`src/rtl/sound_mixer.sv`:
```
// Final audio mixer: routes four channel samples per NR51, sums them with a sequential
// accumulator, applies NR50 master volume with saturation, and emits one L/R pair per strobe.
module sound_mixer #(
  parameter int SYNC_STAGES = 3
) (
  input  logic        I_BITCLK,
  input  logic        I_RESET,
  input  logic        I_STROBE,
  input  logic [19:0] I_CH1_SAMPLE,
  input  logic [19:0] I_CH2_SAMPLE,
  input  logic [19:0] I_CH3_SAMPLE,
  input  logic [19:0] I_CH4_SAMPLE,
  input  logic [7:0]  I_NR51,
  input  logic [7:0]  I_NR50,
  input  logic        I_SOUND_EN,
  output logic [19:0] O_LEFT_SAMPLE,
  output logic [19:0] O_RIGHT_SAMPLE,
  output logic        O_SAMPLE_VALID
);

  typedef enum logic [2:0] {IDLE, ACC1, ACC2, ACC3, ACC4, SCALE, OUT} state_t;
  state_t state, state_nxt;

  logic [SYNC_STAGES-1:0][7:0] nr51_sync;
  logic [SYNC_STAGES-1:0][5:0] nr50_sync;
  logic [SYNC_STAGES-1:0]      en_sync;

  logic [3:0][19:0] ch_cap;
  logic [7:0]       nr51_snap;
  logic [2:0]       vol_l_snap, vol_r_snap;
  logic             en_snap;
  logic [21:0]      acc_l, acc_r;
  logic [19:0]      sat_l, sat_r;

  logic [1:0]  idx;
  logic [19:0] cur;
  logic [3:0]  l_mask, r_mask;
  logic [21:0] add_l, add_r;

  // VIN routing bits have no function in this mixer
  logic unused_vin;
  assign unused_vin = I_NR50[7] ^ I_NR50[3];

  always_ff @(posedge I_BITCLK) begin
    if (I_RESET) begin
      nr51_sync <= '0;
      nr50_sync <= '0;
      en_sync   <= '0;
    end else begin
      nr51_sync <= {nr51_sync[SYNC_STAGES-2:0], I_NR51};
      nr50_sync <= {nr50_sync[SYNC_STAGES-2:0], I_NR50[6:4], I_NR50[2:0]};
      en_sync   <= {en_sync[SYNC_STAGES-2:0], I_SOUND_EN};
    end
  end

  function automatic logic [19:0] scale_sat(input logic [21:0] acc, input logic [2:0] vol);
    logic signed [24:0] a, m, prod, res;
    a    = {{3{acc[21]}}, acc};
    m    = $signed({22'd0, vol}) + 25'sd1;
    prod = a * m;
    res  = prod >>> 3;
    if (res > 25'sd524287)
      return 20'h7FFFF;
    else if (res < -25'sd524288)
      return 20'h80000;
    else
      return res[19:0];
  endfunction

  always_ff @(posedge I_BITCLK) begin
    if (I_RESET) state <= IDLE;
    else         state <= state_nxt;
  end

  always_comb begin
    state_nxt = state;
    idx       = 2'd0;
    case (state)
      IDLE:  if (I_STROBE) state_nxt = ACC1;
      ACC1:  begin idx = 2'd0; state_nxt = ACC2; end
      ACC2:  begin idx = 2'd1; state_nxt = ACC3; end
      ACC3:  begin idx = 2'd2; state_nxt = ACC4; end
      ACC4:  begin idx = 2'd3; state_nxt = SCALE; end
      SCALE: state_nxt = OUT;
      OUT:   state_nxt = IDLE;
      default: state_nxt = IDLE;
    endcase
  end

  assign l_mask = nr51_snap[7:4];
  assign r_mask = nr51_snap[3:0];
  assign cur    = ch_cap[idx];
  assign add_l  = l_mask[idx] ? {{2{cur[19]}}, cur} : '0;
  assign add_r  = r_mask[idx] ? {{2{cur[19]}}, cur} : '0;

  always_ff @(posedge I_BITCLK) begin
    if (I_RESET) begin
      acc_l          <= '0;
      acc_r          <= '0;
      sat_l          <= '0;
      sat_r          <= '0;
      ch_cap         <= '0;
      nr51_snap      <= '0;
      vol_l_snap     <= '0;
      vol_r_snap     <= '0;
      en_snap        <= 1'b0;
      O_LEFT_SAMPLE  <= '0;
      O_RIGHT_SAMPLE <= '0;
      O_SAMPLE_VALID <= 1'b0;
    end else begin
      O_SAMPLE_VALID <= 1'b0;
      case (state)
        IDLE: if (I_STROBE) begin
          ch_cap     <= {I_CH4_SAMPLE, I_CH3_SAMPLE, I_CH2_SAMPLE, I_CH1_SAMPLE};
          nr51_snap  <= nr51_sync[SYNC_STAGES-1];
          vol_l_snap <= nr50_sync[SYNC_STAGES-1][5:3];
          vol_r_snap <= nr50_sync[SYNC_STAGES-1][2:0];
          en_snap    <= en_sync[SYNC_STAGES-1];
          acc_l      <= '0;
          acc_r      <= '0;
        end
        ACC1, ACC2, ACC3, ACC4: begin
          acc_l <= acc_l + add_l;
          acc_r <= acc_r + add_r;
        end
        SCALE: begin
          sat_l <= scale_sat(acc_l, vol_l_snap);
          sat_r <= scale_sat(acc_r, vol_r_snap);
        end
        OUT: begin
          O_LEFT_SAMPLE  <= en_snap ? sat_l : '0;
          O_RIGHT_SAMPLE <= en_snap ? sat_r : '0;
          O_SAMPLE_VALID <= 1'b1;
        end
        default: ;
      endcase
    end
  end

endmodule

```
`config.mk`:
```
export PLATFORM = asap7
export DESIGN_NAME = sound_mixer
export DESIGN_NICKNAME = d
export VERILOG_FILES = /design/src/rtl/sound_mixer.sv
export SDC_FILE = /design/constraint.sdc
export NUM_CORES = 1
export LEC_CHECK = 0
export BUFFER_PORTS_ARGS = -buffer_cell BUFx2_ASAP7_75t_R
export CAP_MARGIN = 20
export CORE_UTILIZATION = 45
export CORNER = TC
export DETAILED_ROUTE_END_ITERATION = 6
export SYNTH_ARGS = -nofsm -noshare
export SYNTH_HDL_FRONTEND = slang
export SYNTH_SLANG_ARGS = --single-unit
```
`constraint.sdc`:
```
# times in ps, capacitances in fF
create_clock -name I_BITCLK -period 1660 [get_ports I_BITCLK]
set_input_delay 83 -clock I_BITCLK [delete_from_list [all_inputs] [get_ports I_BITCLK]]
set_output_delay 83 -clock I_BITCLK [all_outputs]
set_load 5 [all_outputs]
```
==> impl_metrics.env, run 1 <==
export IMPL_grt_max_degree=157
export IMPL_die_width_um=27.7
export IMPL_ys_warn_count=1
export IMPL_hold_ws_ps=10.9
export IMPL_dr_wl_m3_um=2940
export IMPL_clock_sinks=268
export IMPL_multi_input_area_um2=191
export IMPL_ys_types=51
export IMPL_fill_cells=3317
export IMPL_cp_required_ps=1739
export IMPL_ios=141
export IMPL_irDropWorstVdd_v=0.000887
export IMPL_power_frac_comb_pct=26.6
export IMPL_synth_compound_area_share_pct=29.4
export IMPL_routed_wl_m4_um=536
export IMPL_busiest_layer="M2"
export IMPL_drcViolationCount=0
export IMPL_diodes=0
export IMPL_use_m2_pct=25.6
export IMPL_ys_seq_area_share_pct=26.4
export IMPL_hold_viol_final=0
export IMPL_critPathMaxFanout=27
export IMPL_core_um2=650
export IMPL_final_nets=2434
export IMPL_setup_viol=0
export IMPL_ys_ff_latch=268
export IMPL_cts_root_buf="BUFx8"
export IMPL_yosys_area_share_adder_pct=5.78
export IMPL_wl_m2_um=2790
export IMPL_final_antenna_net_count=0
export IMPL_violations="max-slew violations"
export IMPL_clock_latency_ps=91
export IMPL_synth_area_um2=296
export IMPL_synth_nets=2476
export IMPL_min_period_ps=1053
export IMPL_routed_wl_um=6370
export IMPL_cts_repair_resized=0
export IMPL_io_buffers=138
export IMPL_maxCapViolCount=0
export IMPL_syn_to_final_growth_pct=3.13
export IMPL_gp_congestion=0.583
export IMPL_dr_pass1_iters=6
export IMPL_powerDensity_mw_per_mm2=1720
export IMPL_die_area_um2=765
export IMPL_layout_drive_gt1_share_pct=39.7
export IMPL_grt_pass1_vias=18500
export IMPL_m4_usage_pct=1.90
export IMPL_hold_class="in2reg"
export IMPL_postCtsSetupBuffers=0
export IMPL_outcome="complete, but fails checks"
export IMPL_grt_pass1_wl_um=9820
export IMPL_m3_usage_pct=18.7
export IMPL_vias_per_cell=8.24
export IMPL_clk_pin_slew_ps=18
export IMPL_sw_frac_of_total_pct=31.7
export IMPL_leakage_nw=288
export IMPL_synth_comb_area_leader="compound AO/OA/AOI/OAI gates"
export IMPL_p_sw_mw=0.167
export IMPL_clock_fmax_mhz=950
export IMPL_groute_usage_overall_pct=9.74
export IMPL_async_reset_ff_share_pct=0
export IMPL_crit_arrival_ps=1132
export IMPL_rrSetupSlack_ps=607
export IMPL_start_util_pct=45.6
export IMPL_htreeDepth=1
export IMPL_drv_slew=93
export IMPL_synthSimpleGateAreaFrac_pct=21.9
export IMPL_synth_xor_area_share_pct=7.53
export IMPL_clockBufferDepth=3
export IMPL_num_rows=94
export IMPL_relSlewSlack_pct=-40.4
export IMPL_wl_per_cell_um=2.51
export IMPL_num_vias=20900
export IMPL_cts_hold_buf=0
export IMPL_start_kind="flop"
export IMPL_finClkSkew_ps=10.4
export IMPL_rsz0062_at_grt="false"
export IMPL_post_dp_hpwl_um=4720
export IMPL_end_kind="flop"
export IMPL_crit_type="reg2reg"
export IMPL_setup_tns_ps=0
export IMPL_die_y_um=27.7
export IMPL_postSynthAreaPerCell_um2=0.127
export IMPL_cts_made_buffers=17
export IMPL_clock_power_share_pct=31.4
export IMPL_cts_tree="built"
export IMPL_regArea_um2=78.1
export IMPL_grt_overflow=0
export IMPL_synth_ff_type="DFFHQNx1"
export IMPL_tightest_slew_ps=449
export IMPL_syn_inst=2330
export IMPL_finalCritPeriodShare_pct=63.4
export IMPL_drt_iter0_markers=532
export IMPL_pwr_share_seq_pct=42.0
export IMPL_cellInternalPower_mw=0.359
-- worst paths after layout --
| path | start | to | cells after the start |
|---|---|---|---|
| setup / recovery | vol_r_snap[2]$_SDFFE_PP0P_ | sat_r[0]$_SDFFE_PP0P_ | 20 |
| hold / removal | I_NR51[5] | nr51_sync[5]$_SDFF_PP0_ | 2 |
| hold reg to reg | nr51_sync[9]$_SDFF_PP0_ | nr51_sync[17]$_SDFF_PP0_ | 1 |
| setup reg to reg | vol_r_snap[2]$_SDFFE_PP0P_ | sat_r[0]$_SDFFE_PP0P_ | 20 |
-- Yosys cell counts, drive strengths merged (17+ instances only) --
library cell	instances	share of area (%)
OAI22	45	2.2
MAJ	59	2.6
DFFHQN	268	26
OR4	26	0.90
AND2	127	3.8
AO22	19	0.84
OAI21	20	0.79
AND3	67	2.0
NAND2	186	5.5
OA222	40	2.4
XNOR2	86	4.7
OR3	154	4.5
AOI221	38	2.6
OA22	52	2.6
OR2	62	1.8
NOR2	75	2.3
OA21	96	3.3
INV	220	3.3
AO21	80	2.4
BUF	213	5.8
AOI22	17	0.84
FA	46	3.2
XOR2	53	2.9
AOI21	63	2.5
OA211	114	4.5
AO221	21	1.0
-- power by group through the flow --
stage          logic (mW)  registers (mW)  clock network (mW)
3_5_place_dp        0.138           0.227                   0
6_report            0.140           0.221               0.165
3_3_place_gp        0.137           0.227                   0
2_1_floorplan       0.134           0.219                   0
4_1_cts             0.138           0.221               0.167
5_1_grt             0.145           0.221               0.173
-- critical path: stages (launching register included) --
cell and delay, ps:
DFFHQNx1 135, INVx1 131, NAND2x1 124, OR3x1 37, INVx1 12, FAx1 64
INVx1 23, FAx1 32, MAJx2 39, MAJx2 30, OA21x2 28, OA31x2 27
OA31x2 25, OA222x2 34, MAJx2 30, MAJx2 33, OA21x2 26, XNOR2x2 29
AO21x1 79, OA211x2 74, AO21x1 23
-- cell families after synthesis --
kind of cell             Yosys count
flip-flops                       268
AND/OR/NAND/NOR                  725
buffers and inverters            433
XOR/XNOR                         139
adder cells (fa/ha/maj)          105
AO/OA/AOI/OAI                    660
-- cells in the final DEF (no fill, tap or decap), drive strengths merged --
cell type	n
AOI22	17
INV	224
OAI22	45
AO32	13
OA31	14
OA222	40
AND5	2
BUF	175
NAND3	5
AOI211	10
NOR2	75
AND4	15
DFFHQN	268
AO31	5
OR5	3
OR3	154
AO22	19
AND3	67
NOR3	3
AND2	127
AOI21	63
AO221	21
AO211	9
AO222	1
NAND2	186
AO21	80
MAJ	59
OR2	62
OR4	26
OA22	52
OA33	3
CKINVDC	2
FA	46
OA211	114
AOI221	38
OAI21	20
XNOR2	86
XOR2	53
OA21	96
-- per-stage QoR --
stage               power (mW)  utilization (%)  area [um2]  cells  setup WS [ps]
global route             0.539             47.0         305   2534            561
detailed placement       0.365             45.8         297   2505            624
global placement         0.364             45.8         297   2505            623
finish                   0.526             47.0         305   2534            607
CTS                      0.527             47.0         305   2534            614
floorplan                0.353                -         296   2330            863
-- layer usage --
| layer | share of wire (%) | vias up |
|---|---|---|
| M4 | 8.4 | 83 |
| M5 | 1.7 | 0 |
| M7 | 0 | - |
| M6 | 0 | 0 |
| M2 | 44 | 11700 |
| M1 | - | 7994 |
| M3 | 46 | 1072 |
-- flip-flops by register name, summed over array words and instances (netlist names), 8 cells and up --
name            cells
O_LEFT_SAMPLE      20
O_RIGHT_SAMPLE     20
acc_l              22
acc_r              22
ch_cap             80
nr50_sync          18
nr51_snap           8
nr51_sync          24
sat_l              20
sat_r              20
-- layout make-up --
class	instances	area share, %
Tap cell	236	2.25
Clock buffer	23	2.23
Sequential cell	268	25.6
Timing Repair Buffer	152	3.72
Clock inverter	6	0.401
Multi-Input combinational cell	1629	62.6
Inverter	220	3.18
No activity file was read; power rests on OpenSTA's default activity.
==> run 2: changes to the inputs <==
--- a/config.mk
+++ b/config.mk
@@ -10,6 +10,7 @@
 export CORE_UTILIZATION = 45
 export CORNER = TC
 export DETAILED_ROUTE_END_ITERATION = 6
+export PLACE_DENSITY = 0.66
 export SYNTH_ARGS = -nofsm -noshare
 export SYNTH_HDL_FRONTEND = slang
 export SYNTH_SLANG_ARGS = --single-unit
==> constraint.sdc (replaced) <==
# times in ps, capacitances in fF
create_clock -name I_BITCLK -period 900 [get_ports I_BITCLK]
set_input_delay 45 -clock I_BITCLK [delete_from_list [all_inputs] [get_ports I_BITCLK]]
set_output_delay 45 -clock I_BITCLK [all_outputs]
set_load 5 [all_outputs]
==> impl_metrics.env, run 2 (synthesized netlist as in run 1, its figures left out) <==
export IMPL_largest_reg_flops=80
export IMPL_cts_made_buffers=17
export IMPL_finalCritPeriodShare_pct=95.5
export IMPL_tightest_slew_ps=294
export IMPL_critical_path_slowest_cell="AND3x1"
export IMPL_htreeDepth=1
export IMPL_slowest_delay_ps=97
export IMPL_dr_pass1_iters=5
export IMPL_rrSetupSlack_ps=40
export IMPL_hold_class="in2reg"
export IMPL_end_kind="flop"
export IMPL_critPathMaxFanout=20
export IMPL_groute_usage_overall_pct=9.96
export IMPL_layout_drive_gt1_share_pct=44.4
export IMPL_crit_type="reg2reg"
export IMPL_start_util_pct=45.6
export IMPL_crit_reg2reg_launch="vol_l_snap[1]$_SDFFE_PP0P_"
export IMPL_clock_power_share_pct=28.7
export IMPL_crit_top_cell="OA31x2"
export IMPL_post_dp_hpwl_um=4850
export IMPL_final_nets=2629
export IMPL_grt_pass1_vias=19500
export IMPL_cts_repair_resized=0
export IMPL_routed_wl_um=6510
export IMPL_die_area_um2=765
export IMPL_power_frac_comb_pct=28.9
export IMPL_layout_common_cells="BUFx2 (316), DFFHQNx1 (268), INVx1 (215)"
export IMPL_layout_commonest_cell="BUFx2"
export IMPL_setup_viol=0
export IMPL_hold_depth=3
export IMPL_num_vias=21700
export IMPL_die_width_um=27.7
export IMPL_cp_required_ps=971
export IMPL_clk_pin_slew_ps=19
export IMPL_diodes=0
export IMPL_crit_arrival_ps=931
export IMPL_pwr_share_seq_pct=42.4
export IMPL_maxCapViolCount=0
export IMPL_grt_max_degree=137
export IMPL_hold_ws_ps=4.41
export IMPL_start_kind="flop"
export IMPL_min_period_ps=860
export IMPL_wl_m2_um=2600
export IMPL_outcome="finished clean"
export IMPL_final_antenna_net_count=0
export IMPL_syn_to_final_growth_pct=7.66
export IMPL_sw_frac_of_total_pct=32.7
export IMPL_routed_wl_m4_um=582
export IMPL_clock_latency_ps=91
export IMPL_p_sw_mw=0.311
export IMPL_cts_tree="built"
export IMPL_cp_cell_sequence="OR2x2 -> OR2x2 -> OA222x2 -> INVx1 -> FAx1 -> INVx1 -> FAx1 -> MAJx2 -> MAJx2 -> OA211x2 -> OA31x2 -> OA31x2 -> OA31x2 -> OA21x2 -> AO21x1 -> OA211x2 -> OAI21x1 -> AND3x1 -> AOI221x1"
export IMPL_clock_sinks=268
export IMPL_core_um2=650
export IMPL_ios=141
export IMPL_setup_tns_ps=0
export IMPL_powerDensity_mw_per_mm2=2980
export IMPL_leakage_nw=302
export IMPL_reg2reg_to="sat_l[16]$_SDFFE_PP0P_"
export IMPL_rsz0062_at_grt="false"
export IMPL_critPathCapture="sat_l[16]$_SDFFE_PP0P_"
export IMPL_finClkSkew_ps=11.2
export IMPL_die_y_um=27.7
export IMPL_vias_per_cell=7.95
export IMPL_wl_per_cell_um=2.39
export IMPL_hold_viol_final=0
export IMPL_irDropWorstVdd_v=0.00136
export IMPL_top_register="ch_cap"
export IMPL_dr_wl_m3_um=3220
export IMPL_relSlewSlack_pct=8.18
export IMPL_drcViolationCount=0
export IMPL_drv_slew=0
export IMPL_drt_iter0_markers=555
export IMPL_clock_fmax_mhz=1160
export IMPL_gp_congestion=0.602
export IMPL_clockBufferDepth=3
export IMPL_num_rows=94
export IMPL_cellInternalPower_mw=0.640
export IMPL_io_buffers=138
export IMPL_largest_registers="ch_cap x80, nr51_sync x24"
export IMPL_cts_root_buf="BUFx8"
export IMPL_grt_overflow=0
export IMPL_cp_startpoint="vol_l_snap[1]$_SDFFE_PP0P_"
export IMPL_ff2ff_path_depth=19
export IMPL_grt_pass1_wl_um=10100
-- run 2: routing by layer --
metal	global-route usage, %	up-vias	share of wire, %
M7	0	-	0
M6	0	0	0
M5	1.22	0	1.8
M4	2.20	78	8.9
M3	20.6	1030	49
M2	24.2	12200	40
M1	-	8386	-
-- run 2: power groups by stage --
stage | Combinational [mW] | Clock, mW | Sequential [mW]
6_report | 0.275 | 0.273 | 0.403
5_1_grt | 0.286 | 0.287 | 0.404
4_1_cts | 0.271 | 0.276 | 0.404
3_5_place_dp | 0.259 | 0 | 0.415
3_3_place_gp | 0.257 | 0 | 0.415
2_1_floorplan | 0.247 | 0 | 0.404
-- run 2: critical path, delay by kind of cell, from the launching register on --
family	cells	cell delay (ps)
and+or+nand+nor	3	224
adders and majority gates	4	170
buffers and inverters	2	36
DFF	1	79
AOI/OAI and AO/OA	10	328
-- run 2: worst min path at each step --
stage                            startpoint                  endpoint  slack [ps]
finish                      I_CH4_SAMPLE[8]   ch_cap[68]$_SDFFE_PP0P_           4
global route                I_CH4_SAMPLE[5]   ch_cap[65]$_SDFFE_PP0P_        0.03
CTS                               I_NR51[6]   nr51_sync[6]$_SDFF_PP0_         0.1
detailed placement  nr51_sync[4]$_SDFF_PP0_  nr51_sync[12]$_SDFF_PP0_          49
global placement    nr51_sync[5]$_SDFF_PP0_  nr51_sync[13]$_SDFF_PP0_          49
floorplan             en_sync[0]$_SDFF_PP0_     en_sync[1]$_SDFF_PP0_          49
-- run 2: through the flow --
step	std cells	util (%)	power (mW)	worst slack (ps)	area [um2]
global placement	2521	46.0	0.672	68.1	299
detailed placement	2521	46.0	0.675	54.1	299
floorplan	2330	-	0.651	103	296
global route	2729	49.1	0.977	4.41	319
CTS	2710	48.9	0.952	45.3	318
finish	2729	49.1	0.951	40.2	319
-- run 2: timing repair --
item	in CTS	in global routing
setup buffers	0	0
hold buffers	160	19
hold endpoints to repair	103	19
-- run 2: layout make-up --
cell class	instances	area, um2
Fill cell	3279	331
Clock inverter	8	1.33
Timing Repair Buffer	347	25.9
Clock buffer	21	5.57
Tap cell	236	6.88
Inverter	220	9.72
Multi-Input combinational cell	1629	191
Sequential cell	268	78.1
